The PDK used here is ASAP7 with modified .lib files: the timing, capacitance and power values were changed, while the .lef, .gds and wire RC files are unchanged. All results below are for the modified .lib, and differ from what the original PDK gives.

[src/rtl/serial_adder_n.sv]
// Bit-serial adder/subtractor: one full-adder slice and a carry flop process
// WIDTH-bit operands LSB-first under a start/busy/done handshake.
module serial_adder_n #(
    parameter int WIDTH = 8
) (
    input  logic             clk,
    input  logic             rst,
    input  logic             start,
    input  logic             sub,
    input  logic [WIDTH-1:0] A,
    input  logic [WIDTH-1:0] B,
    input  logic             Cin,
    output logic [WIDTH-1:0] S,
    output logic             Cout,
    output logic             ovf,
    output logic             busy,
    output logic             done
);

    localparam int            CW       = (WIDTH > 1) ? $clog2(WIDTH) : 1;
    localparam logic [CW-1:0] LAST_BIT = CW'(WIDTH - 1);
    localparam logic [CW-1:0] CNT_ONE  = CW'(1);

    typedef enum logic [1:0] {
        ST_IDLE  = 2'd0,
        ST_SHIFT = 2'd1,
        ST_DONE  = 2'd2
    } state_t;

    state_t           state_q,  state_d;
    logic [WIDTH-1:0] a_sr_q,   a_sr_d;
    logic [WIDTH-1:0] b_sr_q,   b_sr_d;
    logic [WIDTH-1:0] res_sr_q, res_sr_d;
    logic [WIDTH-1:0] s_q,      s_d;
    logic [CW-1:0]    count_q,  count_d;
    logic             carry_q,  carry_d;
    logic             cout_q,   cout_d;
    logic             ovf_q,    ovf_d;
    logic             busy_q,   busy_d;
    logic             done_q,   done_d;
    logic             sum_bit_s;
    logic             carry_out_s;

    function automatic logic maj3(input logic x, input logic y, input logic z);
        return (x & y) | (x & z) | (y & z);
    endfunction

    assign sum_bit_s   = a_sr_q[0] ^ b_sr_q[0] ^ carry_q;
    assign carry_out_s = maj3(a_sr_q[0], b_sr_q[0], carry_q);

    // Next-state, datapath and output-flag computation
    always_comb begin
        state_d  = state_q;
        a_sr_d   = a_sr_q;
        b_sr_d   = b_sr_q;
        res_sr_d = res_sr_q;
        s_d      = s_q;
        count_d  = count_q;
        carry_d  = carry_q;
        cout_d   = cout_q;
        ovf_d    = ovf_q;
        busy_d   = 1'b0;
        done_d   = 1'b0;
        case (state_q)
            ST_IDLE: begin
                if (start) begin
                    a_sr_d  = A;
                    b_sr_d  = sub ? ~B : B;
                    carry_d = sub ? 1'b1 : Cin;
                    count_d = {CW{1'b0}};
                    busy_d  = 1'b1;
                    state_d = ST_SHIFT;
                end else begin
                    state_d = ST_IDLE;
                end
            end
            ST_SHIFT: begin
                carry_d               = carry_out_s;
                res_sr_d              = res_sr_q >> 1;
                res_sr_d[WIDTH-1]     = sum_bit_s;
                a_sr_d                = a_sr_q >> 1;
                b_sr_d                = b_sr_q >> 1;
                count_d               = count_q + CNT_ONE;
                if (count_q == LAST_BIT) begin
                    // carry_q here is the carry into the MSB slice
                    s_d     = res_sr_d;
                    cout_d  = carry_out_s;
                    ovf_d   = carry_q ^ carry_out_s;
                    done_d  = 1'b1;
                    state_d = ST_DONE;
                end else begin
                    busy_d  = 1'b1;
                end
            end
            ST_DONE: begin
                state_d = ST_IDLE;
            end
            default: begin
                state_d = ST_IDLE;
            end
        endcase
    end

    // State and datapath registers
    always_ff @(posedge clk or posedge rst) begin
        if (rst) begin
            state_q  <= ST_IDLE;
            a_sr_q   <= {WIDTH{1'b0}};
            b_sr_q   <= {WIDTH{1'b0}};
            res_sr_q <= {WIDTH{1'b0}};
            s_q      <= {WIDTH{1'b0}};
            count_q  <= {CW{1'b0}};
            carry_q  <= 1'b0;
            cout_q   <= 1'b0;
            ovf_q    <= 1'b0;
            busy_q   <= 1'b0;
            done_q   <= 1'b0;
        end else begin
            state_q  <= state_d;
            a_sr_q   <= a_sr_d;
            b_sr_q   <= b_sr_d;
            res_sr_q <= res_sr_d;
            s_q      <= s_d;
            count_q  <= count_d;
            carry_q  <= carry_d;
            cout_q   <= cout_d;
            ovf_q    <= ovf_d;
            busy_q   <= busy_d;
            done_q   <= done_d;
        end
    end

    assign S    = s_q;
    assign Cout = cout_q;
    assign ovf  = ovf_q;
    assign busy = busy_q;
    assign done = done_q;

endmodule

[config.mk]
export PLATFORM = asap7
export DESIGN_NAME = serial_adder_n
export DESIGN_NICKNAME = d
export VERILOG_FILES = /design/src/rtl/serial_adder_n.sv
export SDC_FILE = /design/constraint.sdc
export NUM_CORES = 1
export LEC_CHECK = 0
export BC_NLDM_LIB_FILES = /design/modified/asap7sc7p5t_AO_RVT_FF_nldm_211120.lib /design/modified/asap7sc7p5t_INVBUF_RVT_FF_nldm_220122.lib /design/modified/asap7sc7p5t_OA_RVT_FF_nldm_211120.lib /design/modified/asap7sc7p5t_SIMPLE_RVT_FF_nldm_211120.lib /design/modified/asap7sc7p5t_SEQ_RVT_FF_nldm_220123.lib
export BUFFER_PORTS_ARGS = -buffer_cell BUFx2_ASAP7_75t_R
export CAP_MARGIN = 10
export CORE_ASPECT_RATIO = 0.5
export CORE_MARGIN = 1
export CORE_UTILIZATION = 25
export CORNER = BC
export CTS_BUF_LIST = BUFx4_ASAP7_75t_R BUFx8_ASAP7_75t_R BUFx16f_ASAP7_75t_R
export DETAILED_ROUTE_END_ITERATION = 10
export PLACE_DENSITY = 0.39
export SYNTH_ARGS = -nofsm -noshare
export SYNTH_HDL_FRONTEND = slang
export SYNTH_SLANG_ARGS = --single-unit
[constraint.sdc]
# times in ps, capacitances in fF
create_clock -name clk -period 180 [get_ports clk]
set_clock_uncertainty 20 [all_clocks]
set_input_delay 36 -clock clk [delete_from_list [all_inputs] [get_ports clk]]
set_output_delay 36 -clock clk [all_outputs]
set_load 3 [all_outputs]
[asap7_excerpts/config.mk]
# From asap7/config.mk (excerpt)
# A value set with ?= is a default, which the design's own settings replace.
export DONT_USE_CELLS          = *x1p*_ASAP7* *xp*_ASAP7*
export DONT_USE_CELLS          += SDF* ICG*
export IO_PLACER_H             ?= M4
export IO_PLACER_V             ?= M5
export MIN_ROUTING_LAYER       ?= M2
export MIN_CLK_ROUTING_LAYER   ?= M4
export MAX_ROUTING_LAYER       ?= M7
[asap7_excerpts/tech.lef]
# From asap7/lef/asap7_tech_1x_201209.lef (excerpt)
LAYER M1
  TYPE ROUTING ;
  DIRECTION VERTICAL ;
  PITCH 0.036 ;
  WIDTH 0.018 ;
END M1
LAYER M2
  TYPE ROUTING ;
  DIRECTION HORIZONTAL ;
  WIDTH 0.018 ;
  PITCH 0.045 0.036 ;
END M2
LAYER M3
  TYPE ROUTING ;
  DIRECTION VERTICAL ;
  PITCH 0.036 ;
  WIDTH 0.018 ;
END M3
LAYER M4
  TYPE ROUTING ;
  DIRECTION HORIZONTAL ;
  PITCH 0.048 ;
  WIDTH 0.024 ;
END M4
LAYER M5
  TYPE ROUTING ;
  DIRECTION VERTICAL ;
  PITCH 0.048 ;
  WIDTH 0.024 ;
END M5
LAYER M6
  TYPE ROUTING ;
  DIRECTION HORIZONTAL ;
  PITCH 0.064 ;
  WIDTH 0.032 ;
END M6
LAYER M7
  TYPE ROUTING ;
  DIRECTION VERTICAL ;
  PITCH 0.064 ;
  WIDTH 0.032 ;
  TYPE ROUTING ;
  DIRECTION VERTICAL ;
END M7
# From asap7/lef/asap7sc7p5t_28_R_1x_220121a.lef (excerpt)
SITE asap7sc7p5t
  CLASS CORE ;
  SIZE 0.054 BY 0.270 ;
END asap7sc7p5t
[asap7_excerpts/setRC.tcl]
# From asap7/setRC.tcl (excerpt)
# kohm/um and fF/um, for estimates until the routed wires are extracted.
set_layer_rc -layer M2 -resistance 4.62311E-02 -capacitance 1.84542E-01
set_layer_rc -layer M3 -resistance 3.63251E-02 -capacitance 1.53955E-01
set_layer_rc -layer M4 -resistance 2.03083E-02 -capacitance 1.89434E-01
set_layer_rc -layer M5 -resistance 1.93005E-02 -capacitance 1.71593E-01
set_layer_rc -layer M6 -resistance 1.18619E-02 -capacitance 1.76146E-01
set_layer_rc -layer M7 -resistance 1.25311E-02 -capacitance 1.47030E-01
set_wire_rc -signal -resistance 3.23151E-02 -capacitance 1.73323E-01
set_wire_rc -clock -resistance 5.13971E-02 -capacitance 1.44549E-01
[asap7_excerpts/modified/cells.lib]
/* modified .lib: these are not the original PDK's values */
/* An excerpt, not the whole library; the values are the modified ones that the flow read. It holds,
   for a selection of cell families, the type with the most total area after synthesis. It also
   covers part of the worst setup path after synthesis. Delay tables are given for some arcs of that
   path, cut to the rows and columns near its slews and loads. Where several tables fit an arc's
   edges, the slowest sets its delay; tables that set no delay on this path are left out. The other
   tables are samples, cut to their first index points. All files have the units and conditions of
   the first. Everything else is left out. */
/* /design/modified/asap7sc7p5t_AO_RVT_FF_nldm_211120.lib (modified) */
library (asap7sc7p5t_AO_RVT_FF_nldm_211120) {
  delay_model : table_lookup;
  capacitive_load_unit (1,ff);
  leakage_power_unit : "1pW";
  time_unit : "1ps";
  voltage_unit : "1V";
  input_threshold_pct_fall : 50;
  input_threshold_pct_rise : 50;
  nom_voltage : 0.77;
  output_threshold_pct_fall : 50;
  output_threshold_pct_rise : 50;
  slew_lower_threshold_pct_fall : 10;
  slew_lower_threshold_pct_rise : 10;
  slew_upper_threshold_pct_fall : 90;
  slew_upper_threshold_pct_rise : 90;
  lu_table_template (delay_template_7x7_x1) {
    variable_1 : input_net_transition;
    variable_2 : total_output_net_capacitance;
  }
  power_lut_template (power_template_7x7_x1) {
    variable_1 : input_transition_time;
    variable_2 : total_output_net_capacitance;
  }
  cell (AOI21x1_ASAP7_75t_R) {
    area : 0.11664;
    leakage_power () {
      value : 69.4816;
    }
    pin (Y) {
      direction : output;
      function : "(!A1 * !B) + (!A2 * !B)";
      max_capacitance : 23.04;
      timing () {
        related_pin : "A1";
        timing_sense : negative_unate;
        timing_type : combinational;
        cell_rise (delay_template_7x7_x1) {
          index_1 ("5, 10, 20");
          index_2 ("0.36, 0.72, 1.44");
          values ( \
            "2.98407, 3.50218, 4.48937", \
            "3.45418, 4.03016, 5.03445", \
            "4.09736, 4.76058, 5.94465" \
          );
        }
      }
      internal_power () {
        related_pin : "B";
        when : "(!A1 * !A2)";
        rise_power (power_template_7x7_x1) {
          index_1 ("5, 10, 20");
          index_2 ("0.36, 0.72");
          values ( \
            "0.240352, 0.243891", \
            "0.236307, 0.23827", \
            "0.239448, 0.240151" \
          );
        }
      }
    }
    pin (A1) {
      direction : input;
      capacitance : 1.05382;
      rise_capacitance : 1.03979;
      fall_capacitance : 1.05382;
    }
    pin (A2) {
      direction : input;
      capacitance : 0.926304;
      rise_capacitance : 0.925514;
      fall_capacitance : 0.926304;
    }
    pin (B) {
      direction : input;
      capacitance : 1.05538;
      rise_capacitance : 1.05538;
      fall_capacitance : 1.05326;
    }
  }
}
/* /design/modified/asap7sc7p5t_INVBUF_RVT_FF_nldm_220122.lib (modified) */
library (asap7sc7p5t_INVBUF_RVT_FF_nldm_211120) {
  lu_table_template (delay_template_7x7_x1) {
    variable_1 : input_net_transition;
    variable_2 : total_output_net_capacitance;
  }
  power_lut_template (power_template_7x7_x1) {
    variable_1 : input_transition_time;
    variable_2 : total_output_net_capacitance;
  }
  cell (BUFx2_ASAP7_75t_R) {
    area : 0.0729;
    leakage_power () {
      value : 116.551;
    }
    pin (Y) {
      direction : output;
      function : "A";
      max_capacitance : 92.16;
    }
    pin (A) {
      direction : input;
      capacitance : 0.559731;
      rise_capacitance : 0.559731;
      fall_capacitance : 0.559405;
    }
  }
  cell (BUFx6f_ASAP7_75t_R) {
    area : 0.1458;
    pin (Y) {
      direction : output;
      function : "A";
      max_capacitance : 184.32;
      timing () {
        related_pin : "A";
        timing_sense : positive_unate;
        timing_type : combinational;
        cell_fall (delay_template_7x7_x1) {
          index_1 ("5, 10, 20, 40");
          index_2 ("2.88, 5.76, 11.52");
          values ( \
            "8.74657, 9.96975, 12.0253", \
            "10.0238, 11.2381, 13.3087", \
            "12.3304, 13.5635, 15.5963", \
            "15.641, 16.9425, 19.0695" \
          );
        }
      }
    }
    pin (A) {
      direction : input;
      capacitance : 1.29317;
      rise_capacitance : 1.29317;
      fall_capacitance : 1.28973;
    }
  }
  cell (INVx1_ASAP7_75t_R) {
    area : 0.04374;
    leakage_power () {
      value : 42.0749;
    }
    pin (Y) {
      direction : output;
      function : "!A";
      max_capacitance : 46.08;
      timing () {
        related_pin : "A";
        timing_sense : negative_unate;
        timing_type : combinational;
        cell_rise (delay_template_7x7_x1) {
          index_1 ("5, 10, 20");
          index_2 ("0.72, 1.44, 2.88");
          values ( \
            "4.42733, 6.11076, 9.4072", \
            "5.68724, 7.54427, 10.8259", \
            "7.47025, 9.93696, 13.8239" \
          );
        }
      }
      internal_power () {
        related_pin : "A";
        rise_power (power_template_7x7_x1) {
          index_1 ("5, 10");
          index_2 ("0.72, 1.44");
          values ( \
            "0.12333, 0.127019", \
            "0.118746, 0.120966" \
          );
        }
      }
    }
    pin (A) {
      direction : input;
      capacitance : 0.690553;
      rise_capacitance : 0.690515;
      fall_capacitance : 0.690553;
    }
  }
}
/* /design/modified/asap7sc7p5t_OA_RVT_FF_nldm_211120.lib (modified) */
library (asap7sc7p5t_OA_RVT_FF_nldm_211120) {
  lu_table_template (delay_template_7x7_x1) {
    variable_1 : input_net_transition;
    variable_2 : total_output_net_capacitance;
  }
  cell (OA21x2_ASAP7_75t_R) {
    area : 0.10206;
    pin (Y) {
      direction : output;
      function : "(A1 * B) + (A2 * B)";
      max_capacitance : 92.16;
      timing () {
        related_pin : "B";
        timing_sense : positive_unate;
        timing_type : combinational;
        when : "(A1 * !A2)";
        cell_rise (delay_template_7x7_x1) {
          index_1 ("5, 10");
          index_2 ("1.44, 2.88, 5.76");
          values ( \
            "13.4631, 15.5803, 19.2147", \
            "14.2251, 16.341, 19.9756" \
          );
        }
      }
    }
    pin (A1) {
      direction : input;
      capacitance : 0.618357;
      rise_capacitance : 0.61012;
      fall_capacitance : 0.618357;
    }
    pin (A2) {
      direction : input;
      capacitance : 0.64849;
      rise_capacitance : 0.64849;
      fall_capacitance : 0.648421;
    }
    pin (B) {
      direction : input;
      capacitance : 0.636321;
      rise_capacitance : 0.636321;
      fall_capacitance : 0.629252;
    }
  }
  cell (OA222x2_ASAP7_75t_R) {
    area : 0.17496;
    leakage_power () {
      value : 115.398;
    }
    pin (Y) {
      direction : output;
      function : "(A1 * B1 * C1) + (A1 * B1 * C2) + (A1 * B2 * C1) + (A1 * B2 * C2) + (A2 * B1 * C1) + (A2 * B1 * C2) + (A2 * B2 * C1) + (A2 * B2 * C2)";
      max_capacitance : 92.16;
    }
    pin (A1) {
      direction : input;
      capacitance : 0.652848;
      rise_capacitance : 0.652653;
      fall_capacitance : 0.652848;
    }
    pin (A2) {
      direction : input;
      capacitance : 0.609361;
      rise_capacitance : 0.601483;
      fall_capacitance : 0.609361;
    }
    pin (B1) {
      direction : input;
      capacitance : 0.608128;
      rise_capacitance : 0.608128;
      fall_capacitance : 0.601265;
    }
    pin (B2) {
      direction : input;
      capacitance : 0.56258;
      rise_capacitance : 0.561227;
      fall_capacitance : 0.56258;
    }
    pin (C1) {
      direction : input;
      capacitance : 0.611638;
      rise_capacitance : 0.611638;
      fall_capacitance : 0.604465;
    }
    pin (C2) {
      direction : input;
      capacitance : 0.578249;
      rise_capacitance : 0.577228;
      fall_capacitance : 0.578249;
    }
  }
}
/* /design/modified/asap7sc7p5t_SIMPLE_RVT_FF_nldm_211120.lib (modified) */
library (asap7sc7p5t_SIMPLE_RVT_FF_nldm_250407) {
  lu_table_template (delay_template_7x7) {
    variable_1 : input_net_transition;
    variable_2 : total_output_net_capacitance;
  }
  cell (AND3x1_ASAP7_75t_R) {
    area : 0.08748;
    cell_leakage_power : 58.6789;
    leakage_power () {
      value : 58.6789;
    }
    pin (Y) {
      direction : output;
      function : "(A * B * C)";
      max_capacitance : 46.08;
      timing () {
        related_pin : "A";
        timing_sense : positive_unate;
        timing_type : combinational;
        cell_rise (delay_template_7x7) {
          index_1 ("5, 10, 20");
          index_2 ("0.72, 1.44");
          values ( \
            "13.3086, 15.4715", \
            "14.3695, 16.5205", \
            "16.4727, 18.6349" \
          );
        }
      }
    }
    pin (A) {
      direction : input;
      capacitance : 0.633722;
      rise_capacitance : 0.632849;
      fall_capacitance : 0.633722;
    }
    pin (B) {
      direction : input;
      capacitance : 0.594074;
      rise_capacitance : 0.594074;
      fall_capacitance : 0.583238;
    }
    pin (C) {
      direction : input;
      capacitance : 0.626054;
      rise_capacitance : 0.626054;
      fall_capacitance : 0.614474;
    }
  }
  cell (FAx1_ASAP7_75t_R) {
    area : 0.20412;
    cell_leakage_power : 175.97;
    leakage_power () {
      value : 175.97;
    }
    pin (CON) {
      direction : output;
      function : "(!A * !B) + (!A * !CI) + (!B * !CI)";
      max_capacitance : 46.08;
      timing () {
        related_pin : "A";
        timing_sense : negative_unate;
        timing_type : combinational;
        cell_rise (delay_template_7x7) {
          index_1 ("5, 10");
          index_2 ("0.72, 1.44, 2.88");
          values ( \
            "7.16351, 9.09126, 12.9044", \
            "7.8542, 9.78843, 13.6129" \
          );
        }
      }
    }
    pin (SN) {
      direction : output;
      function : "(A * B * !CI) + (A * !B * CI) + (!A * B * CI) + (!A * !B * !CI)";
      max_capacitance : 46.08;
    }
    pin (A) {
      direction : input;
      capacitance : 1.98198;
      rise_capacitance : 1.98198;
      fall_capacitance : 1.98016;
    }
    pin (B) {
      direction : input;
      capacitance : 2.17472;
      rise_capacitance : 2.17155;
      fall_capacitance : 2.17472;
    }
    pin (CI) {
      direction : input;
      capacitance : 1.60175;
      rise_capacitance : 1.59957;
      fall_capacitance : 1.60175;
    }
  }
  cell (NAND2x1_ASAP7_75t_R) {
    area : 0.08748;
    cell_leakage_power : 83.9762;
    leakage_power () {
      value : 83.9762;
    }
    pin (Y) {
      direction : output;
      function : "(!A) + (!B)";
      max_capacitance : 46.08;
      timing () {
        related_pin : "B";
        timing_sense : negative_unate;
        timing_type : combinational;
        cell_rise (delay_template_7x7) {
          index_1 ("5, 10, 20");
          index_2 ("0.72, 1.44");
          values ( \
            "4.23613, 5.65222", \
            "5.30663, 6.74315", \
            "6.83142, 8.7312" \
          );
        }
      }
    }
    pin (A) {
      direction : input;
      capacitance : 0.712127;
      rise_capacitance : 0.712127;
      fall_capacitance : 0.689905;
    }
    pin (B) {
      direction : input;
      capacitance : 0.713163;
      rise_capacitance : 0.7121;
      fall_capacitance : 0.713163;
    }
  }
  cell (NOR2x1_ASAP7_75t_R) {
    area : 0.08748;
    cell_leakage_power : 55.9649;
    leakage_power () {
      value : 55.9649;
    }
    pin (Y) {
      direction : output;
      function : "(!A * !B)";
      max_capacitance : 46.08;
      timing () {
        related_pin : "A";
        timing_sense : negative_unate;
        timing_type : combinational;
        cell_rise (delay_template_7x7) {
          index_1 ("5, 10");
          index_2 ("0.72, 1.44, 2.88");
          values ( \
            "6.31528, 8.07355, 11.5125", \
            "7.44964, 9.26403, 12.7202" \
          );
        }
      }
    }
    pin (A) {
      direction : input;
      capacitance : 1.11123;
      rise_capacitance : 1.07381;
      fall_capacitance : 1.11123;
    }
    pin (B) {
      direction : input;
      capacitance : 1.12627;
      rise_capacitance : 1.12627;
      fall_capacitance : 1.12427;
    }
  }
  cell (OR3x1_ASAP7_75t_R) {
    area : 0.08748;
    cell_leakage_power : 65.526;
    leakage_power () {
      value : 65.526;
    }
    pin (Y) {
      direction : output;
      function : "(A) + (B) + (C)";
      max_capacitance : 46.08;
    }
    pin (A) {
      direction : input;
      capacitance : 0.653695;
      rise_capacitance : 0.653695;
      fall_capacitance : 0.652467;
    }
    pin (B) {
      direction : input;
      capacitance : 0.613187;
      rise_capacitance : 0.60146;
      fall_capacitance : 0.613187;
    }
    pin (C) {
      direction : input;
      capacitance : 0.646268;
      rise_capacitance : 0.633163;
      fall_capacitance : 0.646268;
    }
  }
  cell (OR3x2_ASAP7_75t_R) {
    area : 0.10206;
    pin (Y) {
      direction : output;
      function : "(A) + (B) + (C)";
      max_capacitance : 92.16;
      timing () {
        related_pin : "C";
        timing_sense : positive_unate;
        timing_type : combinational;
        cell_fall (delay_template_7x7) {
          index_1 ("5, 10, 20");
          index_2 ("2.88, 5.76");
          values ( \
            "25.9844, 30.4643", \
            "26.8301, 31.3089", \
            "28.4407, 32.9261" \
          );
        }
      }
    }
    pin (A) {
      direction : input;
      capacitance : 0.654571;
      rise_capacitance : 0.654571;
      fall_capacitance : 0.653536;
    }
    pin (B) {
      direction : input;
      capacitance : 0.613134;
      rise_capacitance : 0.601292;
      fall_capacitance : 0.613134;
    }
    pin (C) {
      direction : input;
      capacitance : 0.643408;
      rise_capacitance : 0.630368;
      fall_capacitance : 0.643408;
    }
  }
  cell (TIEHIx1_ASAP7_75t_R) {
    area : 0.04374;
    cell_leakage_power : 0.795658;
    leakage_power () {
      value : 0.795658;
    }
    pin (H) {
      direction : output;
      function : "1";
    }
  }
  cell (XNOR2x2_ASAP7_75t_R) {
    area : 0.16038;
    cell_leakage_power : 169.802;
    leakage_power () {
      value : 169.802;
    }
    pin (Y) {
      direction : output;
      function : "(A * B) + (!A * !B)";
      max_capacitance : 92.16;
      timing () {
        related_pin : "A";
        timing_sense : non_unate;
        timing_type : combinational;
        cell_rise (delay_template_7x7) {
          index_1 ("5, 10, 20");
          index_2 ("1.44, 2.88");
          values ( \
            "16.5882, 18.4022", \
            "17.5126, 19.3308", \
            "19.1303, 20.9462" \
          );
        }
      }
    }
    pin (A) {
      direction : input;
      capacitance : 0.76839;
      rise_capacitance : 0.763839;
      fall_capacitance : 0.76839;
    }
    pin (B) {
      direction : input;
      capacitance : 0.720181;
      rise_capacitance : 0.720181;
      fall_capacitance : 0.651934;
    }
  }
}
/* /design/modified/asap7sc7p5t_SEQ_RVT_FF_nldm_220123.lib (modified) */
library (asap7sc7p5t_SEQ_RVT_FF_nldm_220123) {
  lu_table_template (delay_template_7x7) {
    variable_1 : input_net_transition;
    variable_2 : total_output_net_capacitance;
  }
  power_lut_template (passive_power_template_7x1) {
    variable_1 : input_transition_time;
  }
  cell (DFFASRHQNx1_ASAP7_75t_R) {
    area : 0.37908;
    leakage_power () {
      value : 173.511;
    }
    pin (QN) {
      direction : output;
      function : "IQN";
      max_capacitance : 46.08;
      timing () {
        related_pin : "CLK";
        timing_sense : non_unate;
        timing_type : rising_edge;
        cell_fall (delay_template_7x7) {
          index_1 ("5, 10");
          index_2 ("1.44, 2.88, 5.76");
          values ( \
            "30.7349, 35.535, 42.8563", \
            "31.9032, 36.7038, 44.0229" \
          );
        }
      }
    }
    pin (CLK) {
      direction : input;
      capacitance : 0.347175;
      rise_capacitance : 0.347175;
      fall_capacitance : 0.347041;
      internal_power () {
        when : "(!D * !RESETN * !SETN * !QN)";
        rise_power (passive_power_template_7x1) {
          index_1 ("5, 10, 20");
          values ( \
            "0.404745, 0.398889, 0.393216" \
          );
        }
      }
    }
    pin (D) {
      direction : input;
      capacitance : 0.430166;
      rise_capacitance : 0.430166;
      fall_capacitance : 0.428153;
    }
    pin (RESETN) {
      direction : input;
      capacitance : 0.554007;
      rise_capacitance : 0.554007;
      fall_capacitance : 0.552209;
    }
    pin (SETN) {
      direction : input;
      capacitance : 0.803477;
      rise_capacitance : 0.801856;
      fall_capacitance : 0.803477;
    }
    ff (IQN,IQNN) {
      clear : "!SETN";
      clocked_on : "CLK";
      next_state : "!D";
      preset : "!RESETN";
    }
  }
}
The following results are with the modified .lib, not the original.
Use of the excerpt's cells after synthesis
Instances and area
  DFFASRHQNx1: number 41, total area 15.542 µm²
  AOI21x1: number 16, total area 1.866 µm²
  INVx1: number 36, total area 1.575 µm²
  OA222x2: number 8, total area 1.400 µm²
  AND3x1: number 15, total area 1.312 µm²
  XNOR2x2: number 8, total area 1.283 µm²
  BUFx2: number 8, total area 0.583 µm²
  OA21x2: number 5, total area 0.510 µm²
  NAND2x1: number 3, total area 0.262 µm²
  FAx1: number 1, total area 0.204 µm²
  NOR2x1: number 2, total area 0.175 µm²
  OR3x1: number 2, total area 0.175 µm²
  BUFx6f: number 1, total area 0.146 µm²
  OR3x2: number 1, total area 0.102 µm²
  TIEHIx1: number 1, total area 0.044 µm²
  other types (12): number 38, total area 3.937 µm²
  all cells: number 186, total area 29.116 µm²

Slew, load and delay along the worst setup path after synthesis
No wires, ideal clock.
Launch
  path kind: register -> register
  clock arrival at the launching flip-flop: 0.0 ps
Arc by arc
  DFFASRHQNx1: arc CLK->QN, edges rise->fall, input transition 0.0 ps, load 3.15 fF, cell delay 35.1 ps, arrival at the output 35.1 ps
  OR3x1: arc A->Y, edges fall->fall, input transition 21.4 ps, load 1.94 fF, cell delay 25.1 ps, arrival at the output 60.2 ps
  OR3x2: arc C->Y, edges fall->fall, input transition 13.9 ps, load 3.74 fF, cell delay 28.8 ps, arrival at the output 89.0 ps
  BUFx6f: arc A->Y, edges fall->fall, input transition 15.3 ps, load 5.94 fF, cell delay 12.5 ps, arrival at the output 101.5 ps
  NAND2x1: arc B->Y, edges fall->rise, input transition 6.5 ps, load 0.64 fF, cell delay 4.4 ps, arrival at the output 105.9 ps
  OA21x2: arc B->Y, edges rise->rise, input transition 7.4 ps, load 0.43 fF, cell delay 12.3 ps, arrival at the output 118.2 ps
End of the path
  data arrival time: 118.2 ps
  required time: 149.0 ps
  slack: 30.8 ps

The following results are with the modified .lib, not the original.
==> summary.md <==
| Metric | Value |
|---|---|
| Comb pwr share | 0.415 |
| Fmax | 6260 MHz |
| Max-cap viol count | 0 |
| Initial Utilization | 0.262 |
| Worst setup SP type | flip-flop |
| Total grt overflow | 0 |
| Worst slew margin | 0.789 |
| Routed Antenna Nets | 0 |
| Top-area cell type share of the netlist area | 0.534 |
| Detailed placer's ending HPWL | 395 um |
| First drt pass iteration count | 3 |
| CTS Sinks | 41 |
| Cell Int Power | 1.13 mW |
| Hold crit path type | input pin to async pin |
| Synthesized area per cell | 0.157 um2 |
| R2R depth | 3 |
| Post-detailed-routing wire length | 565 um |
| Io pins | 33 |
| Wire length on M2 | 262 um |
| CP Capture Type | flip-flop |
| Sequential share of power | 0.468 |
| Die Footprint | 166 um2 |
| Via-to-Cell Ratio | 6.03 |
| Clock tree buffer depth | 2 |
| CP max FO | 13 |
| # fillers | 551 |
| Worst Tran Pin Value | 67.6 ps |
| Switching portion of total power | 0.341 |
| Postcts setup bufs | 0 |
| Place WS | 20.6 ps |
| Leakage | 15.8 nW |
| CTS Root Cell | BUFx4 |
| Wire length on M4 | 30 um |
| Num CTS Buffers | 5 |
| WL/cell | 1.78 um |
| Final GP Congestion | 0.524 |
| PD cells | 48700 nW/um2 |
| First-pass GRT wire length | 934 um |
| Placed cell areas | 34.2 um2 |
| Die width | 17.3 um |
| Crit path kind | flip-flop to flip-flop |
| FF+latch area | 15.5 um2 |
| Row count | 27 |
| Register area share after synthesis | 0.534 |
| Largest net degree at the start of global routing | 42 |
| RSZ-0062 raised after global routing | no |
| WL M3 | 246 um |
| Worst VDD drop | 7220 uV |
| Count of different cell masters after synthesis | 27 |
| Post-route design area | 35.3 um2 |
| CTS tree | done |
| Yosys reg bits | 41 |
| Multi-input logic area | 10.9 um2 |
| Yosys warning count | 1 |
| Req. time, crit path | 178 ps |
| I/O Buffers | 32 |
| Layout area overhead | 21.2% |
| H-tree depth | 2 |
| Tcrit/Tclk final | 0.887 |
| Slowest stage cell on the critical path | DFFASRHQNx1 |
| Fin nets | 284 |
| Post_cts resized | 0 |
| Top cells by area, synth | DFFASRHQNx1 53%, AOI21x1 6.4%, INVx1 5.4%, OA222x2 4.8%, AND3x1 4.5% |
| Clk network pwr share | 0.116 |
| Die H | 9.63 um |
| Clock transition at path regs | 11 ps |
| Iteration-0 DRC Markers | 60 |
| Final Hold Viols | 0 |
| Cells after synthesis | 186 |
| Max-slew violation count | 0 |
| Remaining DRCs | 0 |
| Post-route setup slack | 20.4 ps |
| Max incr delay on CP | 39 ps |
| N_diodes | 0 |
| Setup TNS | 0 ps |
| Via count | 1913 |
| Yosys top cell by area | DFFASRHQNx1 |
| Mapped Area | 29.1 um2 |
| Fin crit period | 160 ps |
| Worst path cell trace | OR3x1 > OR3x2 > INVx2 |
| Finish-stage setup viols | 0 |
| Final Util | 0.318 |
| Hold Buf Count CTS | 3 |
| WP data arrival | 158 ps |
| Status | complete, no violations |
| Core area | 111 um2 |
| Share of post-route cells with drive strength above 1 | 0.308 |
| Latest clock arrival within the worst-skew pair | 30 ps |
| Vias in the first global route | 1847 |
| GRT Total Usage | 0.0457 |
| Net Switching | 0.586 mW |
-- critical path, delay by kind of cell (launching register included) --
kind                   cells  cell delay [ps]
buffers and inverters      1               22
AND/OR/NAND/NOR            2               64
flip-flops                 1               39
-- layout make-up --
| cell class | count | area share |
|---|---|---|
| Tap cell | 54 | 0.0446 |
| Timing Repair Buffer | 40 | 0.0843 |
| Clock inverter | 2 | 0.00248 |
| Sequential cell | 41 | 0.440 |
| Inverter | 38 | 0.0479 |
| Clock buffer | 6 | 0.0194 |
| Tie cell | 41 | 0.0508 |
| Multi-Input combinational cell | 95 | 0.310 |
-- final timing paths --
kind / start / to / slack (ps)
hold / removal: rst / S[0] / 3
setup reg to reg: count_q[0] / done / 20
setup / recovery: count_q[0] / done / 20
min in group clk: a_sr_q[6] / a_sr_q[6] / 6
hold reg to reg: a_sr_q[6] / a_sr_q[6] / 6
max in group asynchronous: rst / busy / 120
-- cells in the final DEF (no fill, tap or decap), drive strengths merged, types with 2 or more instances in the layout --
master and n:
BUF 46, DFFASRHQN 41, TIEHI 41, INV 40, AOI21 16, AND3 15, AO21 10, AND2 10
OA222 8, XNOR2 8, OA21 5, AOI22 5, NAND2 3, OR3 3, NOR2 2, OAI21 2
AO22 2
-- synth_stat cells --
library cell   n
OAI21x1        2
TIEHIx1        1
NOR2x1         2
OR3x1          2
BUFx6f         1
NAND2x1        3
INVx1         36
AOI21x1       16
AO221x1        1
FAx1           1
XNOR2x2        8
OAI22x1        1
OR3x2          1
AOI22x1        5
BUFx3          2
OA222x2        8
BUFx2          8
XOR2x2         1
AO22x1         2
OA21x2         5
DFFASRHQNx1   41
OR4x1          1
AO21x1        10
AO32x1         1
INVx2          2
AND2x2        10
AND3x1        15
-- registers in the layout, indices dropped and copies added, names as in the netlist --
name      cells
S             8
a_sr_q        8
b_sr_q        8
res_sr_q      7
count_q       3
state_q       2
Cout          1
busy          1
carry_q       1
done          1
ovf           1
-- layer usage --
layer,GRT usage,part of all wire
M5,0.0187,0.044
M2,0.106,0.46
M3,0.0803,0.44
M7,0,0
M6,0,0
M4,0.0191,0.053
-- power by group through the flow --
stage / sequential [mW] / combinational (mW) / clock, mW
detailed placement: 0.817 / 0.721 / 0
floorplan: 0.790 / 0.621 / 0
finish: 0.806 / 0.714 / 0.200
global route: 0.818 / 0.762 / 0.216
global placement: 0.816 / 0.716 / 0
CTS: 0.808 / 0.724 / 0.208
-- stage by stage --
step,total power [mW],hold slack [ps],std cells
finish,1.72,3.39,317
global route,1.80,4.73,317
CTS,1.74,0.313,316
detailed placement,1.54,5.61,305
global placement,1.53,5.54,305
floorplan,1.41,4.66,226
-- kinds of logic after synthesis --
logic type / Yosys count / synth area share
AOI/OAI and AO/OA: 51 / 0.216
buffers and inverters: 49 / 0.0891
DFF: 41 / 0.534
and+or+nand+nor: 34 / 0.103
xor gates and xnor gates: 9 / 0.0496
adders and majority gates: 1 / 0.00701
other: 1 / 0.00150
Power figures use the tool's default switching activity.
